Note: the PDK is modified. The flow below ran on ASAP7 with modified .lib files, in which the cells' delays, pin capacitances and power were randomly rescaled. The results are therefore not those of the original ASAP7. The other PDK files (.lef, .gds, wire RC) are unchanged.

File: src/rtl/rcc_test_mode_pkg.sv
// Shared definitions for the test-mode entry/exit sequencer.
package rcc_test_mode_pkg;

    localparam int unsigned CNT_W_DEFAULT = 8;

    typedef enum logic [3:0] {
        ST_FUNC     = 4'd0,
        ST_QUIESCE  = 4'd1,
        ST_RST_ON   = 4'd2,
        ST_SCAN_ON  = 4'd3,
        ST_TEST_RUN = 4'd4,
        ST_RST_EXIT = 4'd5,
        ST_SCAN_OFF = 4'd6,
        ST_TM_OFF   = 4'd7,
        ST_RESUME   = 4'd8
    } state_e;

    // Registered output bundle, one bit per sequencer output
    typedef struct packed {
        logic clk_en;
        logic testmode;
        logic scan_mode;
        logic test_rst_n;
        logic test_ack;
        logic busy;
    } tm_out_t;

    localparam tm_out_t OUT_RESET = '{
        clk_en:     1'b1,
        testmode:   1'b0,
        scan_mode:  1'b0,
        test_rst_n: 1'b1,
        test_ack:   1'b0,
        busy:       1'b0
    };

    // Per-state output table: clk_en, testmode, scan_mode, test_rst_n, test_ack, busy
    function automatic tm_out_t state_out(input state_e s);
        tm_out_t o;
        o = OUT_RESET;
        case (s)
            ST_FUNC:     o = 6'b100100;
            ST_QUIESCE:  o = 6'b000101;
            ST_RST_ON:   o = 6'b010001;
            ST_SCAN_ON:  o = 6'b011001;
            ST_TEST_RUN: o = 6'b011110;
            ST_RST_EXIT: o = 6'b011001;
            ST_SCAN_OFF: o = 6'b010001;
            ST_TM_OFF:   o = 6'b000101;
            ST_RESUME:   o = 6'b000101;
            default:     o = OUT_RESET;
        endcase
        return o;
    endfunction

    // States whose dwell time is set by the settle counter
    function automatic logic is_timed(input state_e s);
        logic t;
        t = 1'b0;
        case (s)
            ST_QUIESCE, ST_RST_ON, ST_SCAN_ON,
            ST_RST_EXIT, ST_SCAN_OFF, ST_TM_OFF, ST_RESUME: t = 1'b1;
            default:                                        t = 1'b0;
        endcase
        return t;
    endfunction

endpackage

File: src/rtl/rcc_settle_cnt.sv
// Loadable settle down-counter; cnt_done flags the last cycle of a timed state.
module rcc_settle_cnt #(
    parameter int unsigned CNT_W = 8
) (
    input  logic             clk,
    input  logic             rst_n,
    input  logic             load,
    input  logic [CNT_W-1:0] load_val,
    output logic             cnt_done
);

    logic [CNT_W-1:0] cnt_q;

    // Load max(load_val,1) on entry, then count down and hold at zero
    always_ff @(posedge clk or negedge rst_n) begin
        if (!rst_n) begin
            cnt_q <= '0;
        end else if (load) begin
            cnt_q <= (load_val == '0) ? CNT_W'(1) : load_val;
        end else if (cnt_q != '0) begin
            cnt_q <= cnt_q - CNT_W'(1);
        end
    end

    assign cnt_done = (cnt_q == CNT_W'(1));

endmodule

File: src/rtl/rcc_test_mode_seq.sv
// Sequences clock quiesce, reset-mux and clock-mux switching into and out of test mode.
module rcc_test_mode_seq
    import rcc_test_mode_pkg::*;
#(
    parameter int unsigned CNT_W = CNT_W_DEFAULT
) (
    input  logic             clk,
    input  logic             rst_n,
    input  logic             test_req,
    input  logic [CNT_W-1:0] settle_cycles,
    output logic             clk_en,
    output logic             testmode,
    output logic             scan_mode,
    output logic             test_rst_n,
    output logic             test_ack,
    output logic             busy
);

    state_e  state_q;
    state_e  state_nxt;
    tm_out_t out_q;
    logic    cnt_load;
    logic    cnt_done;

    rcc_settle_cnt #(
        .CNT_W (CNT_W)
    ) u_settle_cnt (
        .clk      (clk),
        .rst_n    (rst_n),
        .load     (cnt_load),
        .load_val (settle_cycles),
        .cnt_done (cnt_done)
    );

    // Next-state logic including aborts out of the entry path
    always_comb begin
        state_nxt = state_q;
        case (state_q)
            ST_FUNC: begin
                if (test_req) state_nxt = ST_QUIESCE;
            end
            ST_QUIESCE: begin
                if (!test_req)     state_nxt = ST_RESUME;
                else if (cnt_done) state_nxt = ST_RST_ON;
            end
            ST_RST_ON: begin
                if (!test_req)     state_nxt = ST_TM_OFF;
                else if (cnt_done) state_nxt = ST_SCAN_ON;
            end
            ST_SCAN_ON: begin
                if (!test_req)     state_nxt = ST_SCAN_OFF;
                else if (cnt_done) state_nxt = ST_TEST_RUN;
            end
            ST_TEST_RUN: begin
                if (!test_req) state_nxt = ST_RST_EXIT;
            end
            ST_RST_EXIT: begin
                if (cnt_done) state_nxt = ST_SCAN_OFF;
            end
            ST_SCAN_OFF: begin
                if (cnt_done) state_nxt = ST_TM_OFF;
            end
            ST_TM_OFF: begin
                if (cnt_done) state_nxt = ST_RESUME;
            end
            ST_RESUME: begin
                if (cnt_done) state_nxt = ST_FUNC;
            end
            default: state_nxt = ST_FUNC;
        endcase
    end

    // Reload the settle counter whenever a timed state is entered
    assign cnt_load = (state_nxt != state_q) && is_timed(state_nxt);

    // State and output registers; outputs follow the state being entered
    always_ff @(posedge clk or negedge rst_n) begin
        if (!rst_n) begin
            state_q <= ST_FUNC;
            out_q   <= OUT_RESET;
        end else begin
            state_q <= state_nxt;
            out_q   <= state_out(state_nxt);
        end
    end

    assign clk_en     = out_q.clk_en;
    assign testmode   = out_q.testmode;
    assign scan_mode  = out_q.scan_mode;
    assign test_rst_n = out_q.test_rst_n;
    assign test_ack   = out_q.test_ack;
    assign busy       = out_q.busy;

endmodule

File: config.mk
export PLATFORM = asap7
export DESIGN_NAME = rcc_test_mode_seq
export DESIGN_NICKNAME = d
export VERILOG_FILES = /design/src/rtl/rcc_test_mode_pkg.sv /design/src/rtl/rcc_settle_cnt.sv /design/src/rtl/rcc_test_mode_seq.sv
export SDC_FILE = /design/constraint.sdc
export NUM_CORES = 1
export LEC_CHECK = 0
export BUFFER_PORTS_ARGS = -buffer_cell BUFx2_ASAP7_75t_R
export CORE_MARGIN = 1.5
export CORE_UTILIZATION = 55
export CORNER = TC
export CTS_CLUSTER_DIAMETER = 30
export DETAILED_ROUTE_END_ITERATION = 12
export PLACE_DENSITY = 0.77
export SYNTH_ARGS = -nofsm -noshare
export SYNTH_HDL_FRONTEND = slang
export SYNTH_SLANG_ARGS = --single-unit
export TC_NLDM_LIB_FILES = /design/modified/asap7sc7p5t_AO_RVT_TT_nldm_211120.lib /design/modified/asap7sc7p5t_INVBUF_RVT_TT_nldm_220122.lib /design/modified/asap7sc7p5t_OA_RVT_TT_nldm_211120.lib /design/modified/asap7sc7p5t_SIMPLE_RVT_TT_nldm_211120.lib /design/modified/asap7sc7p5t_SEQ_RVT_TT_nldm_220123.lib
File: constraint.sdc
# times in ps, capacitances in fF
create_clock -name clk -period 380 [get_ports clk]
set_input_delay 57 -clock clk [delete_from_list [all_inputs] [get_ports clk]]
set_output_delay 57 -clock clk [all_outputs]
set_load 5 [all_outputs]
File: asap7_excerpts/config.mk
# Excerpt of asap7/config.mk
# The design's config.mk overrides what is set with ?=.
export DONT_USE_CELLS          = *x1p*_ASAP7* *xp*_ASAP7*
export DONT_USE_CELLS          += SDF* ICG*
export IO_PLACER_H             ?= M4
export IO_PLACER_V             ?= M5
export MIN_ROUTING_LAYER       ?= M2
export MIN_CLK_ROUTING_LAYER   ?= M4
export MAX_ROUTING_LAYER       ?= M7
File: asap7_excerpts/tech.lef
# Excerpt of asap7/lef/asap7_tech_1x_201209.lef
LAYER M1
  TYPE ROUTING ;
  DIRECTION VERTICAL ;
  PITCH 0.036 ;
  WIDTH 0.018 ;
END M1
LAYER M2
  TYPE ROUTING ;
  DIRECTION HORIZONTAL ;
  WIDTH 0.018 ;
  PITCH 0.045 0.036 ;
END M2
LAYER M3
  TYPE ROUTING ;
  DIRECTION VERTICAL ;
  PITCH 0.036 ;
  WIDTH 0.018 ;
END M3
LAYER M4
  TYPE ROUTING ;
  DIRECTION HORIZONTAL ;
  PITCH 0.048 ;
  WIDTH 0.024 ;
END M4
LAYER M5
  TYPE ROUTING ;
  DIRECTION VERTICAL ;
  PITCH 0.048 ;
  WIDTH 0.024 ;
END M5
LAYER M6
  TYPE ROUTING ;
  DIRECTION HORIZONTAL ;
  PITCH 0.064 ;
  WIDTH 0.032 ;
END M6
LAYER M7
  TYPE ROUTING ;
  DIRECTION VERTICAL ;
  PITCH 0.064 ;
  WIDTH 0.032 ;
  TYPE ROUTING ;
  DIRECTION VERTICAL ;
END M7
# Excerpt of asap7/lef/asap7sc7p5t_28_R_1x_220121a.lef
SITE asap7sc7p5t
  CLASS CORE ;
  SIZE 0.054 BY 0.270 ;
END asap7sc7p5t
File: asap7_excerpts/setRC.tcl
# Excerpt of asap7/setRC.tcl
# kohm/um and fF/um, for estimates until the routed wires are extracted.
set_layer_rc -layer M2 -resistance 4.62311E-02 -capacitance 1.84542E-01
set_layer_rc -layer M3 -resistance 3.63251E-02 -capacitance 1.53955E-01
set_layer_rc -layer M4 -resistance 2.03083E-02 -capacitance 1.89434E-01
set_layer_rc -layer M5 -resistance 1.93005E-02 -capacitance 1.71593E-01
set_layer_rc -layer M6 -resistance 1.18619E-02 -capacitance 1.76146E-01
set_layer_rc -layer M7 -resistance 1.25311E-02 -capacitance 1.47030E-01
set_wire_rc -signal -resistance 3.23151E-02 -capacitance 1.73323E-01
set_wire_rc -clock -resistance 5.13971E-02 -capacitance 1.44549E-01
File: asap7_excerpts/modified/cells.lib
/* Modified .lib (not the original ASAP7 values) */
/* Excerpt of the modified library that the flow read. It holds, for a selection of cell families,
   the type with the most instances after synthesis of the first run. Some cells of the worst setup
   path after synthesis of the first run are included. Some of that path's arcs have their delay
   table, with only the index points near the path's slews and loads. The other tables are samples,
   cut to their first index points. All files have the units and conditions of the first. Everything
   else is left out. */
/* /design/modified/asap7sc7p5t_AO_RVT_TT_nldm_211120.lib (modified) */
library (asap7sc7p5t_AO_RVT_TT_nldm_211120) {
  delay_model : table_lookup;
  capacitive_load_unit (1,ff);
  leakage_power_unit : "1pW";
  time_unit : "1ps";
  voltage_unit : "1V";
  nom_voltage : 0.7;
  lu_table_template (delay_template_7x7_x1) {
    variable_1 : input_net_transition;
    variable_2 : total_output_net_capacitance;
  }
  power_lut_template (power_template_7x7_x1) {
    variable_1 : input_transition_time;
    variable_2 : total_output_net_capacitance;
  }
  cell (AO211x2_ASAP7_75t_R) {
    area : 0.23328;
    leakage_power () {
      value : 238.462;
    }
    pin (Y) {
      direction : output;
      function : "(A1 * A2) + (B) + (C)";
      internal_power () {
        related_pin : "C";
        when : "(!A1 * !A2 * !B)";
        rise_power (power_template_7x7_x1) {
          index_1 ("5, 10");
          index_2 ("1.44, 2.88, 5.76");
          values ( \
            "0.0991234, 0.104379, 0.110061", \
            "0.0942751, 0.0993841, 0.104997" \
          );
        }
      }
    }
    pin (A1) {
      direction : input;
      capacitance : 0.642303;
      rise_capacitance : 0.631705;
      fall_capacitance : 0.642303;
    }
    pin (A2) {
      direction : input;
      capacitance : 0.605197;
      rise_capacitance : 0.599803;
      fall_capacitance : 0.605197;
    }
    pin (B) {
      direction : input;
      capacitance : 0.582295;
      rise_capacitance : 0.57257;
      fall_capacitance : 0.582295;
    }
    pin (C) {
      direction : input;
      capacitance : 0.610507;
      rise_capacitance : 0.610507;
      fall_capacitance : 0.609213;
    }
  }
  cell (AOI211x1_ASAP7_75t_R) {
    area : 0.17496;
    pin (Y) {
      direction : output;
      function : "(!A1 * !B * !C) + (!A2 * !B * !C)";
      timing () {
        related_pin : "A1";
        timing_sense : negative_unate;
        timing_type : combinational;
        cell_fall (delay_template_7x7_x1) {
          index_1 ("5, 10, 20, 40");
          index_2 ("1.44, 2.88, 5.76");
          values ( \
            "19.3417, 28.0265, 45.1679", \
            "20.5679, 29.2731, 46.3805", \
            "23.0112, 31.7548, 48.9427", \
            "27.6815, 36.801, 53.9982" \
          );
        }
      }
    }
    pin (A1) {
      direction : input;
      capacitance : 0.58316;
      rise_capacitance : 0.577486;
      fall_capacitance : 0.58316;
    }
    pin (A2) {
      direction : input;
      capacitance : 0.642591;
      rise_capacitance : 0.631385;
      fall_capacitance : 0.642591;
    }
    pin (B) {
      direction : input;
      capacitance : 0.625277;
      rise_capacitance : 0.615544;
      fall_capacitance : 0.625277;
    }
    pin (C) {
      direction : input;
      capacitance : 0.684575;
      rise_capacitance : 0.684575;
      fall_capacitance : 0.684092;
    }
  }
}
/* /design/modified/asap7sc7p5t_INVBUF_RVT_TT_nldm_220122.lib (modified) */
library (asap7sc7p5t_INVBUF_RVT_TT_nldm_211120) {
  lu_table_template (delay_template_7x7_x1) {
    variable_1 : input_net_transition;
    variable_2 : total_output_net_capacitance;
  }
  cell (BUFx2_ASAP7_75t_R) {
    area : 0.0729;
    leakage_power () {
      value : 201.91;
    }
    pin (Y) {
      direction : output;
      function : "A";
    }
    pin (A) {
      direction : input;
      capacitance : 0.454137;
      rise_capacitance : 0.454137;
      fall_capacitance : 0.454095;
    }
  }
  cell (BUFx6f_ASAP7_75t_R) {
    area : 0.1458;
    pin (Y) {
      direction : output;
      function : "A";
      timing () {
        related_pin : "A";
        timing_sense : positive_unate;
        timing_type : combinational;
        cell_rise (delay_template_7x7_x1) {
          index_1 ("5, 10");
          index_2 ("2.88, 5.76");
          values ( \
            "14.9827, 17.4526", \
            "16.7483, 19.2131" \
          );
        }
      }
    }
    pin (A) {
      direction : input;
      capacitance : 1.02244;
      rise_capacitance : 1.02144;
      fall_capacitance : 1.02244;
    }
  }
  cell (INVx1_ASAP7_75t_R) {
    area : 0.04374;
    leakage_power () {
      value : 52.182;
    }
    pin (Y) {
      direction : output;
      function : "!A";
      timing () {
        related_pin : "A";
        timing_sense : negative_unate;
        timing_type : combinational;
        cell_rise (delay_template_7x7_x1) {
          index_1 ("5, 10");
          index_2 ("0.72, 1.44");
          values ( \
            "6.97622, 9.93966", \
            "8.78635, 11.7321" \
          );
        }
      }
    }
    pin (A) {
      direction : input;
      capacitance : 0.533138;
      rise_capacitance : 0.533138;
      fall_capacitance : 0.532896;
    }
  }
}
/* /design/modified/asap7sc7p5t_OA_RVT_TT_nldm_211120.lib (modified) */
library (asap7sc7p5t_OA_RVT_TT_nldm_211120) {
  lu_table_template (delay_template_7x7_x1) {
    variable_1 : input_net_transition;
    variable_2 : total_output_net_capacitance;
  }
  power_lut_template (power_template_7x7_x1) {
    variable_1 : input_transition_time;
    variable_2 : total_output_net_capacitance;
  }
  cell (OA21x2_ASAP7_75t_R) {
    area : 0.10206;
    leakage_power () {
      value : 193.826;
    }
    pin (Y) {
      direction : output;
      function : "(A1 * B) + (A2 * B)";
      timing () {
        related_pin : "A1";
        timing_sense : positive_unate;
        timing_type : combinational;
        cell_rise (delay_template_7x7_x1) {
          index_1 ("40, 80, 160");
          index_2 ("1.44, 2.88");
          values ( \
            "24.5081, 27.3924", \
            "30.4916, 33.4534", \
            "38.6198, 41.7348" \
          );
        }
      }
      internal_power () {
        related_pin : "B";
        when : "(!A1 * A2)";
        rise_power (power_template_7x7_x1) {
          index_1 ("5, 10");
          index_2 ("1.44, 2.88");
          values ( \
            "0.157901, 0.165532", \
            "0.154535, 0.161936" \
          );
        }
      }
    }
    pin (A1) {
      direction : input;
      capacitance : 0.393826;
      rise_capacitance : 0.388473;
      fall_capacitance : 0.393826;
    }
    pin (A2) {
      direction : input;
      capacitance : 0.415273;
      rise_capacitance : 0.414586;
      fall_capacitance : 0.415273;
    }
    pin (B) {
      direction : input;
      capacitance : 0.406584;
      rise_capacitance : 0.406584;
      fall_capacitance : 0.401229;
    }
  }
}
/* /design/modified/asap7sc7p5t_SIMPLE_RVT_TT_nldm_211120.lib (modified) */
library (asap7sc7p5t_SIMPLE_RVT_TT_nldm_211120) {
  lu_table_template (delay_template_7x7_x1) {
    variable_1 : input_net_transition;
    variable_2 : total_output_net_capacitance;
  }
  cell (AND2x2_ASAP7_75t_R) {
    area : 0.08748;
    leakage_power () {
      value : 115.335;
    }
    pin (Y) {
      direction : output;
      function : "(A * B)";
    }
    pin (A) {
      direction : input;
      capacitance : 0.425327;
      rise_capacitance : 0.425327;
      fall_capacitance : 0.413691;
    }
    pin (B) {
      direction : input;
      capacitance : 0.463163;
      rise_capacitance : 0.462902;
      fall_capacitance : 0.463163;
    }
  }
  cell (AND4x2_ASAP7_75t_R) {
    area : 0.11664;
    pin (Y) {
      direction : output;
      function : "(A * B * C * D)";
      timing () {
        related_pin : "C";
        timing_sense : positive_unate;
        timing_type : combinational;
        cell_rise (delay_template_7x7_x1) {
          index_1 ("20, 40, 80, 160");
          index_2 ("1.44, 2.88");
          values ( \
            "34.8423, 39.1541", \
            "38.0434, 42.3468", \
            "43.3404, 47.7709", \
            "51.8055, 56.4299" \
          );
        }
      }
    }
    pin (A) {
      direction : input;
      capacitance : 0.52281;
      rise_capacitance : 0.521958;
      fall_capacitance : 0.52281;
    }
    pin (B) {
      direction : input;
      capacitance : 0.485016;
      rise_capacitance : 0.485016;
      fall_capacitance : 0.475395;
    }
    pin (C) {
      direction : input;
      capacitance : 0.482841;
      rise_capacitance : 0.482841;
      fall_capacitance : 0.472062;
    }
    pin (D) {
      direction : input;
      capacitance : 0.497918;
      rise_capacitance : 0.497918;
      fall_capacitance : 0.486753;
    }
  }
  cell (NAND2x1_ASAP7_75t_R) {
    area : 0.08748;
    leakage_power () {
      value : 88.4984;
    }
    pin (Y) {
      direction : output;
      function : "(!A) + (!B)";
      timing () {
        related_pin : "A";
        timing_sense : negative_unate;
        timing_type : combinational;
        cell_rise (delay_template_7x7_x1) {
          index_1 ("5, 10");
          index_2 ("0.72, 1.44");
          values ( \
            "13.594, 17.4771", \
            "15.8412, 19.8517" \
          );
        }
      }
    }
    pin (A) {
      direction : input;
      capacitance : 0.752539;
      rise_capacitance : 0.752539;
      fall_capacitance : 0.725018;
    }
    pin (B) {
      direction : input;
      capacitance : 0.752652;
      rise_capacitance : 0.751521;
      fall_capacitance : 0.752652;
    }
  }
  cell (NOR2x1_ASAP7_75t_R) {
    area : 0.08748;
    leakage_power () {
      value : 107.502;
    }
    pin (Y) {
      direction : output;
      function : "(!A * !B)";
      timing () {
        related_pin : "A";
        timing_sense : negative_unate;
        timing_type : combinational;
        cell_rise (delay_template_7x7_x1) {
          index_1 ("5, 10, 20");
          index_2 ("0.72, 1.44");
          values ( \
            "11.1104, 14.469", \
            "12.9104, 16.2955", \
            "15.7682, 19.535" \
          );
        }
      }
    }
    pin (A) {
      direction : input;
      capacitance : 0.991346;
      rise_capacitance : 0.954106;
      fall_capacitance : 0.991346;
    }
    pin (B) {
      direction : input;
      capacitance : 1.00701;
      rise_capacitance : 1.00701;
      fall_capacitance : 1.00456;
    }
  }
  cell (OR4x1_ASAP7_75t_R) {
    area : 0.10206;
    leakage_power () {
      value : 75.5029;
    }
    pin (Y) {
      direction : output;
      function : "(A) + (B) + (C) + (D)";
      timing () {
        related_pin : "A";
        timing_sense : positive_unate;
        timing_type : combinational;
        cell_rise (delay_template_7x7_x1) {
          index_1 ("5, 10, 20");
          index_2 ("0.72, 1.44");
          values ( \
            "17.9503, 22.0277", \
            "20.2046, 24.2627", \
            "24.0814, 28.1419" \
          );
        }
      }
    }
    pin (A) {
      direction : input;
      capacitance : 0.488864;
      rise_capacitance : 0.488864;
      fall_capacitance : 0.485848;
    }
    pin (B) {
      direction : input;
      capacitance : 0.452521;
      rise_capacitance : 0.443681;
      fall_capacitance : 0.452521;
    }
    pin (C) {
      direction : input;
      capacitance : 0.449177;
      rise_capacitance : 0.440364;
      fall_capacitance : 0.449177;
    }
    pin (D) {
      direction : input;
      capacitance : 0.46513;
      rise_capacitance : 0.454929;
      fall_capacitance : 0.46513;
    }
  }
  cell (TIEHIx1_ASAP7_75t_R) {
    area : 0.04374;
    leakage_power () {
      value : 0.745308;
    }
    pin (H) {
      direction : output;
      function : "1";
    }
  }
  cell (XNOR2x2_ASAP7_75t_R) {
    area : 0.16038;
    leakage_power () {
      value : 340.613;
    }
    pin (Y) {
      direction : output;
      function : "(A * B) + (!A * !B)";
      timing () {
        related_pin : "A";
        timing_sense : positive_unate;
        timing_type : combinational;
        when : "B";
        cell_rise (delay_template_7x7_x1) {
          index_1 ("5, 10");
          index_2 ("1.44, 2.88");
          values ( \
            "28.6004, 33.4272", \
            "30.1084, 34.9345" \
          );
        }
      }
    }
    pin (A) {
      direction : input;
      capacitance : 0.87539;
      rise_capacitance : 0.871554;
      fall_capacitance : 0.87539;
    }
    pin (B) {
      direction : input;
      capacitance : 0.846313;
      rise_capacitance : 0.846313;
      fall_capacitance : 0.752193;
    }
  }
}
/* /design/modified/asap7sc7p5t_SEQ_RVT_TT_nldm_220123.lib (modified) */
library (asap7sc7p5t_SEQ_RVT_TT_nldm_220123) {
  lu_table_template (delay_template_7x7) {
    variable_1 : input_net_transition;
    variable_2 : total_output_net_capacitance;
  }
  power_lut_template (passive_power_template_7x1) {
    variable_1 : input_transition_time;
  }
  cell (DFFASRHQNx1_ASAP7_75t_R) {
    area : 0.37908;
    leakage_power () {
      value : 354.923;
    }
    pin (QN) {
      direction : output;
      function : "IQN";
      timing () {
        related_pin : "CLK";
        timing_sense : non_unate;
        timing_type : rising_edge;
        cell_rise (delay_template_7x7) {
          index_1 ("5, 10");
          index_2 ("1.44, 2.88, 5.76");
          values ( \
            "77.9322, 89.7022, 109.17", \
            "80.3099, 92.088, 111.557" \
          );
        }
      }
    }
    pin (CLK) {
      direction : input;
      capacitance : 0.370319;
      rise_capacitance : 0.370319;
      fall_capacitance : 0.368877;
      internal_power () {
        when : "(!D * !RESETN * !SETN * !QN)";
        rise_power (passive_power_template_7x1) {
          index_1 ("5, 10, 20");
          values ( \
            "0.18157, 0.179593, 0.176275" \
          );
        }
      }
    }
    pin (D) {
      direction : input;
      capacitance : 0.449343;
      rise_capacitance : 0.449343;
      fall_capacitance : 0.447004;
    }
    pin (RESETN) {
      direction : input;
      capacitance : 0.591832;
      rise_capacitance : 0.591832;
      fall_capacitance : 0.589859;
    }
    pin (SETN) {
      direction : input;
      capacitance : 0.86356;
      rise_capacitance : 0.861792;
      fall_capacitance : 0.86356;
    }
    ff (IQN,IQNN) {
      clear : "!SETN";
      clocked_on : "CLK";
      next_state : "!D";
      preset : "!RESETN";
    }
  }
}
The following results are with the modified .lib, not the original.
---- Use of the excerpt's cells after synthesis of the first run ----
instances and area
  library cell      count  total area (µm²)
  DFFASRHQNx1       18     6.823
  INVx1             15     0.656
  OA21x2            13     1.327
  AND2x2            10     0.875
  NAND2x1           9      0.787
  BUFx2             8      0.583
  AO211x2           7      1.633
  BUFx6f            7      1.021
  NOR2x1            5      0.437
  OR4x1             4      0.408
  AOI211x1          2      0.350
  XNOR2x2           2      0.321
  AND4x2            2      0.233
  TIEHIx1           1      0.044
  other types (14)  41     4.491
  all cells         144    19.989

---- Cell delays on the worst setup path before layout of the first run ----
Ideal clock, no wire load.
launch
  path kind ............................... flip-flop to flip-flop
  launch clock arrival .................... 0.0 ps
arcs
  library cell  pins       edges         input transition (ps)  load (fF)  arc delay (ps)
  DFFASRHQNx1   CLK to QN  rise to rise  0.0                    2.35       83.0
  AND4x2        C to Y     rise to rise  47.6                   2.58       42.5
  AND4x2        C to Y     rise to rise  20.4                   2.32       37.6
  AOI211x1      A1 to Y    rise to fall  19.6                   5.23       45.7
  AOI21x1       A2 to Y    fall to rise  78.3                   3.51       39.6
  OA21x2        A1 to Y    rise to rise  49.5                   1.02       25.1
  BUFx6f        A to Y     rise to rise  9.0                    0.45       14.3
at the end point
  arrival time ............................ 287.6 ps
  data required time ...................... 354.9 ps
  path slack .............................. 67.2 ps

The following results are with the modified .lib, not the original.
==> metrics, run 1 <==
status finished clean; Final Util 65.51%; Worst-path clk slew 26 ps; Clock Latency Late Sink 42 ps; Worst path max stage delay 97 ps; global route overflow 0; sw frac 38.94%; M3 WL 155 um; ys async rst share 100.0%; top cell family by delay on the critical path compound AO/OA/AOI/OAI gates; Wirelength per Cell 1.557 um; I/O Buffers 16; crit-path cells AND4x2 -> AND4x2 -> AOI211x1 -> AOI21x1 -> OA21x2; uppermost layer routed M5; cell accounting for the most synthesized area DFFASRHQNx1; Diodes inserted 0; Least-Margin Pin Slew 102.0 ps; sequential fraction of the synthesis area 34.14%; sequential cell fraction of total power 34.3%; crit path max fanout 13; Slew Limit Fails 0; CP max-delay cell DFFASRHQNx1; clk sinks 18; Post-Layout Cell Count 212; worst flop-to-flop path startpoint u_settle_cnt.cnt_q[4]; # rows 21; number of library cell types mapped by synthesis 28; worst-case clock buffer depth 2; post_cts resized 0; Avg Cell Area, Syn 0.1388 sq um; Setup TNS 0 ps; Post-Synthesis Cells 144; VDD IR max 2511 uV; pin count of the biggest net entering global routing 19; Fmax achieved 2929 MHz; GRT Util Overall 5.381%; Comb power frac 48.8%; top_reg_cell synth DFFASRHQNx1; NetSw 0.08047 mW; Tcrit/Tclk final 89.85%; Post-Place Cells 208; HP Class primary input to asynchronous set/reset pin; Synth area leaders DFFASRHQNx1 34%, AO211x2 8.2%, OA21x2 6.6%, BUFx6f 5.1%, AND2x2 4.4%; RSZ-0062 raised after global routing no; Rel. slew slack 68.14%; DR WL M4 37 um; Placer Congestion 0.4958; Layout area overhead 11.38%; Req. time, crit path 404 ps; Setup crit end kind register; Worst EP arrival 366 ps; number of synthesized register bits 18; commonest non-fill, non-tap cells in the layout 19 x BUFx2, 18 x DFFASRHQNx1, 18 x TIEHIx1, 15 x INVx1, 13 x OA21x2; vias in the first global route 1,237; startpoint types register; first-pass GRT wire length 559 um; DP Worst Slack 41.17 ps; placed cell area 21.87 sq um; Leakage 18.12 nW; cell-internal power 0.1262 mW; core area 33.99 sq um; CTS tree done; power per cell area 9283 nW/um^2; Final nets 182; CTS HTree Levels 1; antenna violation net count after detailed routing 0; vias 1,359; final setup fails 0; min Tclk post-route 341.4 ps; WL M2 130 um; Final Cell Area 22.26 sq um; commonest non-fill, non-tap cell in the layout BUFx2; Die Y 9.028 um; Clock Power Share 17.0%; top cell type's share of synthesized area 34.14%; die extent in x 9.028 um; drt first pass iters 3; Syn Std Cell Area 19.99 sq um; CTS Buf Count 3; Die Area 81.50 sq um; max_cap viols 0; Initial Util 58.82%; Initial DRC Count 64; DP HPWL 267.9 um; Clock Skew 2.840 ps; crit path from u_settle_cnt.cnt_q[4]; postcts setup bufs 0; Critical Setup Path Class register to register; CP most frequent cell AND4x2; Synth Warn # 1; share of cells above drive strength 1 37.06%; WP buf/inv 0; Root Buffer BUFx2; worst setup margin 38.58 ps; CTS Hold Bufs 0; Fin. Hold Viols 0; boundary pin count 17; # DRC 0; WL final 330 um; Via density 6.410
-- registers in the layout (all words and copies together) (netlist names) --
signal              flops
testmode                1
u_settle_cnt.cnt_q      8
test_rst_n              1
busy                    1
state_q                 4
clk_en                  1
test_ack                1
scan_mode               1
-- power by group through the flow --
stage | combinational, mW | clock, mW | sequential, mW
finish | 0.101 | 0.0351 | 0.0708
floorplan | 0.134 | 0 | 0.0677
global placement | 0.0988 | 0 | 0.0708
global route | 0.107 | 0.0370 | 0.0724
CTS | 0.101 | 0.0355 | 0.0708
detailed placement | 0.101 | 0 | 0.0720
-- layer usage --
| layer | global-route usage [%] | vias up |
|---|---|---|
| M5 | 2.092 | 0 |
| M2 | 12.62 | 743 |
| M4 | 1.396 | 3 |
| M3 | 10.23 | 78 |
| M6 | 0 | 0 |
| M1 | - | 535 |
| M7 | 0 | - |
-- Yosys cell counts (4+ instances only) --
master	instances
AND2x2	10
AND3x1	8
AO211x2	7
AO21x1	7
AOI21x1	6
BUFx2	8
BUFx6f	7
DFFASRHQNx1	18
INVx1	15
NAND2x1	9
NOR2x1	5
OA21x2	13
OAI21x1	4
OR4x1	4
-- final cells by class --
class / count / area (sq um)
tap: 42 / 1.225
multi-input combinational: 95 / 10.86
tie: 18 / 0.7873
clock buffer: 4 / 0.3937
timing repair buffer: 20 / 1.516
fill: 188 / 11.72
sequential: 18 / 6.823
inverter: 15 / 0.6561
-- final timing paths --
kind,slack (ps),end,cells past startpoint
setup / recovery,39,u_settle_cnt.cnt_q[1],5
hold reg to reg,85,u_settle_cnt.cnt_q[7],2
min in group clk,36,u_settle_cnt.cnt_q[3],3
setup reg to reg,39,u_settle_cnt.cnt_q[1],5
max in group asynchronous,324,clk_en,1
hold / removal,1,testmode,1
-- cells by family (layout without fill, tap and decap cells) --
kind of cell    Yosys count  count (layout)  share of synthesized area [%]
simple gates             43              43                          19.62
flops                    18              18                          34.14
buf+inv                  30              39                          11.31
xor+xnor                  3               3                          2.407
other cells               1              18                         0.2188
compound gates           49              49                          32.31
-- metrics by stage --
stage / power [mW] / hold slack, ps
final: 0.2067 / 1.449
after global routing: 0.2161 / 0.3862
after CTS: 0.2073 / 0.6136
after detailed placement: 0.1729 / 56.07
after global placement: 0.1696 / 55.69
after floorplan: 0.2018 / 20.20
Note: power is estimated with default switching activity, not from simulation.
==> inputs of run 2 (changes only) <==
--- a/config.mk
+++ b/config.mk
@@ -6,7 +6,6 @@
 export NUM_CORES = 1
 export LEC_CHECK = 0
 export BUFFER_PORTS_ARGS = -buffer_cell BUFx2_ASAP7_75t_R
-export CORE_MARGIN = 1.5
 export CORE_UTILIZATION = 55
 export CORNER = TC
 export CTS_CLUSTER_DIAMETER = 30
@@ -16,3 +15,4 @@
 export SYNTH_HDL_FRONTEND = slang
 export SYNTH_SLANG_ARGS = --single-unit
 export TC_NLDM_LIB_FILES = /design/modified/asap7sc7p5t_AO_RVT_TT_nldm_211120.lib /design/modified/asap7sc7p5t_INVBUF_RVT_TT_nldm_220122.lib /design/modified/asap7sc7p5t_OA_RVT_TT_nldm_211120.lib /design/modified/asap7sc7p5t_SIMPLE_RVT_TT_nldm_211120.lib /design/modified/asap7sc7p5t_SEQ_RVT_TT_nldm_220123.lib
+export TNS_END_PERCENT = 10
The following results are with the modified .lib, not the original.
==> run 2 against run 1 <==
Compared with the run above:
- via count decreased by 2.1%
- clock-buffer cell count fell by 1
- utilization decreased by 3.6 points
- highest routed layer unchanged
- critical path type unchanged
- cell count did not move
- flip-flop and latch count unchanged
- clock power down 33%
- largest cell class unchanged
==> metrics, run 2 (synthesized netlist as in run 1, its figures left out) <==
status finished clean; I/O Buffers 16; Clock Power Share 12.3%; Wirelength per Cell 1.453 um; Placer Congestion 0.4826; Clock Skew 2.995 ps; CTS HTree Levels 1; startpoint types register; drt first pass iters 4; Tcrit/Tclk final 90.61%; Fmax achieved 2904 MHz; reg2reg setup slack 36 ps; sequential cell fraction of total power 36.4%; antenna violation net count after detailed routing 0; post_cts resized 0; Reg2Reg Depth 5; final setup fails 0; Die Area 64.45 sq um; vias 1,331; RSZ-0062 raised after global routing no; placed cell area 21.84 sq um; CTS tree done; pin count of the biggest net entering global routing 19; vias in the first global route 1,257; Via density 6.278; worst flop-to-flop path startpoint u_settle_cnt.cnt_q[4]; Layout area overhead 10.36%; largest registers u_settle_cnt.cnt_q x8, state_q x4; share of cells above drive strength 1 36.31%; Slew Limit Fails 0; Rel. slew slack 67.37%; Initial DRC Count 88; # rows 22; power per cell area 8692 nW/um^2; first-pass GRT wire length 530 um; Root Buffer BUFx2; boundary pin count 17; HP Class primary input to asynchronous set/reset pin; commonest non-fill, non-tap cell in the layout BUFx2; Comb power frac 51.3%; WL final 308 um; Critical Setup Path Class register to register; hold slack 1.884 ps; Largest register FFs 8; Final nets 181; NetSw 0.07773 mW; VDD IR max 1765 uV; worst-case clock buffer depth 2; cell-internal power 0.1140 mW; Diodes inserted 0; Fin. Hold Viols 0; Biggest register u_settle_cnt.cnt_q; core area 35.60 sq um; Leakage 17.59 nW; # DRC 0; clk sinks 18; postcts setup bufs 0; die extent in x 8.028 um; CTS Buf Count 3; Setup crit end kind register; Least-Margin Pin Slew 104.4 ps; global route overflow 0; Initial Util 56.14%; Req. time, crit path 401 ps; reg-to-reg endpoint u_settle_cnt.cnt_q[1]; crit path max fanout 13; GRT Util Overall 6.292%; Clock Latency Late Sink 42 ps; sw frac 40.54%; commonest non-fill, non-tap cells in the layout 19 x BUFx2, 18 x DFFASRHQNx1, 18 x TIEHIx1, 15 x INVx1, 13 x OA21x2; max_cap viols 0; Final Cell Area 22.06 sq um; DP HPWL 245.8 um; CTS Hold Bufs 0; min Tclk post-route 344.3 ps; Worst EP arrival 366 ps; Die Y 8.028 um; Setup TNS 0 ps; Worst-path clk slew 25 ps
==> run 2: layout make-up <==
cell class,count,area (sq um)
Clock buffer,3,0.2187
Fill cell,220,13.54
Inverter,15,0.6561
Multi-Input combinational cell,95,10.86
Sequential cell,18,6.823
Tap cell,44,1.283
Tie cell,18,0.7873
Timing Repair Buffer,19,1.429
==> run 2: routing by layer <==
metal	routed length [um]	part of all wire (%)	up-vias	GRT usage (%)
M4	19	6.2	17	1.196
M7	0	0	-	0
M3	161	52	63	13.05
M2	110	36	719	13.32
M1	-	-	532	-
M5	15	4.9	0	3.106
M6	0	0	0	0
==> run 2: how the worst max path moves through the flow <==
stage,start,end,slack [ps],cells past startpoint
global placement,u_settle_cnt.cnt_q[4],u_settle_cnt.cnt_q[7],51,5
global route,u_settle_cnt.cnt_q[4],u_settle_cnt.cnt_q[1],21,5
detailed placement,u_settle_cnt.cnt_q[4],u_settle_cnt.cnt_q[5],42,5
floorplan,u_settle_cnt.cnt_q[4],u_settle_cnt.cnt_q[1],67,6
finish,u_settle_cnt.cnt_q[4],u_settle_cnt.cnt_q[1],36,5
CTS,u_settle_cnt.cnt_q[4],u_settle_cnt.cnt_q[1],36,5
==> run 2: critical path: stages, from the launching register on <==
cell and delay, ps:
DFFASRHQNx1 96, AND4x2 44, AND4x2 53, AOI211x1 57
AOI21x1 45, OA21x2 26
==> run 2: through the flow <==
| stage | setup slack, ps | power (mW) | std cells | util, % |
|---|---|---|---|---|
| 6_report | 35.69 | 0.1917 | 212 | 61.96 |
| 4_1_cts | 36.39 | 0.1924 | 212 | 61.96 |
| 3_5_place_dp | 42.09 | 0.1697 | 209 | 61.34 |
| 3_3_place_gp | 50.76 | 0.1676 | 209 | 61.34 |
| 2_1_floorplan | 67.23 | 0.2018 | 161 | - |
| 5_1_grt | 21.35 | 0.2018 | 212 | 61.96 |
==> run 2: power groups by stage <==
| stage | combinational (mW) | clock [mW] | sequential (mW) |
|---|---|---|---|
| 6_report | 0.0984 | 0.0235 | 0.0698 |
| 4_1_cts | 0.0989 | 0.0237 | 0.0698 |
| 3_5_place_dp | 0.0987 | 0 | 0.0710 |
| 2_1_floorplan | 0.134 | 0 | 0.0677 |
| 5_1_grt | 0.105 | 0.0255 | 0.0713 |
| 3_3_place_gp | 0.0974 | 0 | 0.0702 |
==> inputs of run 3 (changes only) <==
--- a/config.mk
+++ b/config.mk
@@ -5,12 +5,13 @@
 export SDC_FILE = /design/constraint.sdc
 export NUM_CORES = 1
 export LEC_CHECK = 0
-export BUFFER_PORTS_ARGS = -buffer_cell BUFx2_ASAP7_75t_R
 export CORE_UTILIZATION = 55
 export CORNER = TC
 export CTS_CLUSTER_DIAMETER = 30
 export DETAILED_ROUTE_END_ITERATION = 12
-export PLACE_DENSITY = 0.77
+export DONT_BUFFER_PORTS = 1
+export HOLD_SLACK_MARGIN = 10.0
+export PLACE_DENSITY = 0.73
 export SYNTH_ARGS = -nofsm -noshare
 export SYNTH_HDL_FRONTEND = slang
 export SYNTH_SLANG_ARGS = --single-unit
The following results are with the modified .lib, not the original.
==> run 3 against run 2 <==
Compared with the run above:
- clock-buffer cell count is 1 higher
- global-route usage grew 0.24 points
- critical endpoint unchanged
- critical path depth did not move
- critical path type unchanged
- worst setup slack worse by 1.5 ps
==> metrics, run 3 (synthesized netlist as in run 1, its figures left out) <==
status finished clean; post_cts resized 0; Placer Congestion 0.5159; Final Cell Area 21.46 sq um; Diodes inserted 0; Initial DRC Count 64; Fin. Hold Viols 0; power per cell area 9401 nW/um^2; VDD IR max 2204 uV; Wirelength per Cell 1.609 um; Biggest register u_settle_cnt.cnt_q; Slew Limit Fails 0; # fillers 203; core area 35.60 sq um; I/O Buffers 0; CP max-delay cell DFFASRHQNx1; HP Class primary input to asynchronous set/reset pin; CP most frequent cell AND4x2; Final nets 170; boundary pin count 17; pin count of the biggest net entering global routing 19; Via density 6.495; drt first pass iters 4; CTS Buf Count 3; Setup crit end kind register; Clock Latency Late Sink 44 ps; first-pass GRT wire length 544 um; CTS HTree Levels 1; # rows 22; GRT Util Overall 6.528%; antenna violation net count after detailed routing 0; RSZ-0062 raised after global routing no; final setup fails 0; die extent in x 8.028 um; Setup TNS 0 ps; Leakage 16.69 nW; WL final 325 um; Die Y 8.028 um; commonest non-fill, non-tap cells in the layout 18 x DFFASRHQNx1, 18 x TIEHIx1, 15 x INVx1, 13 x OA21x2, 10 x AND2x2; Critical Setup Path Class register to register; Clock Power Share 17.8%; DP Worst Slack 40.56 ps; top cell family by delay on the critical path compound AO/OA/AOI/OAI gates; Root Buffer BUFx2; sw frac 39.56%; Comb power frac 47.0%; Fmax achieved 2892 MHz; # DRC 0; worst setup margin 34.19 ps; NetSw 0.07982 mW; Clock Skew 3.818 ps; Die Area 64.45 sq um; DP HPWL 261.2 um; share of cells above drive strength 1 32.28%; Req. time, crit path 405 ps; Tcrit/Tclk final 91.00%; startpoint types register; worst-case clock buffer depth 2; WP buf/inv 0; Initial Util 56.14%; Least-Margin Pin Slew 101.8 ps; crit-path cells AND4x2 -> AND4x2 -> AOI211x1 -> AOI21x1 -> OA21x2; max_cap viols 0; Largest register FFs 8; Worst EP arrival 371 ps; crit path max fanout 13; postcts setup bufs 0; Rel. slew slack 68.18%; Worst-path clk slew 29 ps; clk sinks 18; Worst path max stage delay 98 ps; min Tclk post-route 345.8 ps; largest registers u_settle_cnt.cnt_q x8, state_q x4; sequential cell fraction of total power 35.2%; vias in the first global route 1,204; CTS tree done; placed cell area 20.85 sq um; cell-internal power 0.1219 mW; global route overflow 0; vias 1,312; Layout area overhead 7.368%
-- run 3: cell types whose count changed in the layout (fill, tap and decap cells not counted) --
cell / before / now
BUFx2: 19 / 6
BUFx3: 3 / 5
BUFx8: 0 / 1
-- run 3: metrics by stage --
step                      power [mW]  std cells  util [%]  hold WS [ps]
after global placement        0.1624        195     58.56         21.73
final                         0.2018        202     60.28         14.57
after floorplan               0.2018        161         -         20.20
after global routing          0.2100        202     60.28         14.01
after detailed placement      0.1651        195     58.56         21.47
after CTS                     0.2017        201     60.07         10.91
-- run 3: cell type report --
type	count	area, sq um	area share [%]
multi-input cells	95	10.86	50.61
flip-flops and latches	18	6.823	31.79
clock buffers	4	0.3937	1.834
repair buffers	8	0.6561	3.057
well taps	44	1.283	5.978
tie cells	18	0.7873	3.668
inverters	15	0.6561	3.057
-- run 3: worst reg2reg max path, stage by stage (launching register included) --
cell,delay (ps)
DFFASRHQNx1,98
AND4x2,45
AND4x2,54
AOI211x1,60
AOI21x1,45
OA21x2,26
-- run 3: path summary, 6_finish.rpt --
kind	to	from	cells after the start	slack [ps]
worst min-delay path	scan_mode	rst_n	2	15
worst max register to register	u_settle_cnt.cnt_q[1]	u_settle_cnt.cnt_q[4]	5	34
max in group asynchronous	clk_en	rst_n	2	311
min in group clk	u_settle_cnt.cnt_q[5]	settle_cycles[5]	2	17
worst min register to register	u_settle_cnt.cnt_q[7]	u_settle_cnt.cnt_q[7]	2	86
worst max-delay path	u_settle_cnt.cnt_q[1]	u_settle_cnt.cnt_q[4]	5	34
-- run 3: what timing repair did --
item	CTS	global route
hold buffers	2	1
endpoints found under the setup margin	0	0
endpoints found under the hold margin	18	1
-- run 3: per-layer routing --
metal  track usage, %  wire [um]  vias up
M7                  0          0        -
M6                  0          0        0
M5              1.718          4        0
M4              3.021         44        9
M3              12.81        157      100
M2              14.38        117      692
M1                  -          -      511
-- run 3: power by group through the flow --
stage / clock [mW] / combinational [mW] / sequential [mW]
finish: 0.0359 / 0.0949 / 0.0710
global route: 0.0377 / 0.0999 / 0.0723
CTS: 0.0364 / 0.0945 / 0.0707
detailed placement: 0 / 0.0931 / 0.0720
global placement: 0 / 0.0914 / 0.0710
floorplan: 0 / 0.134 / 0.0677
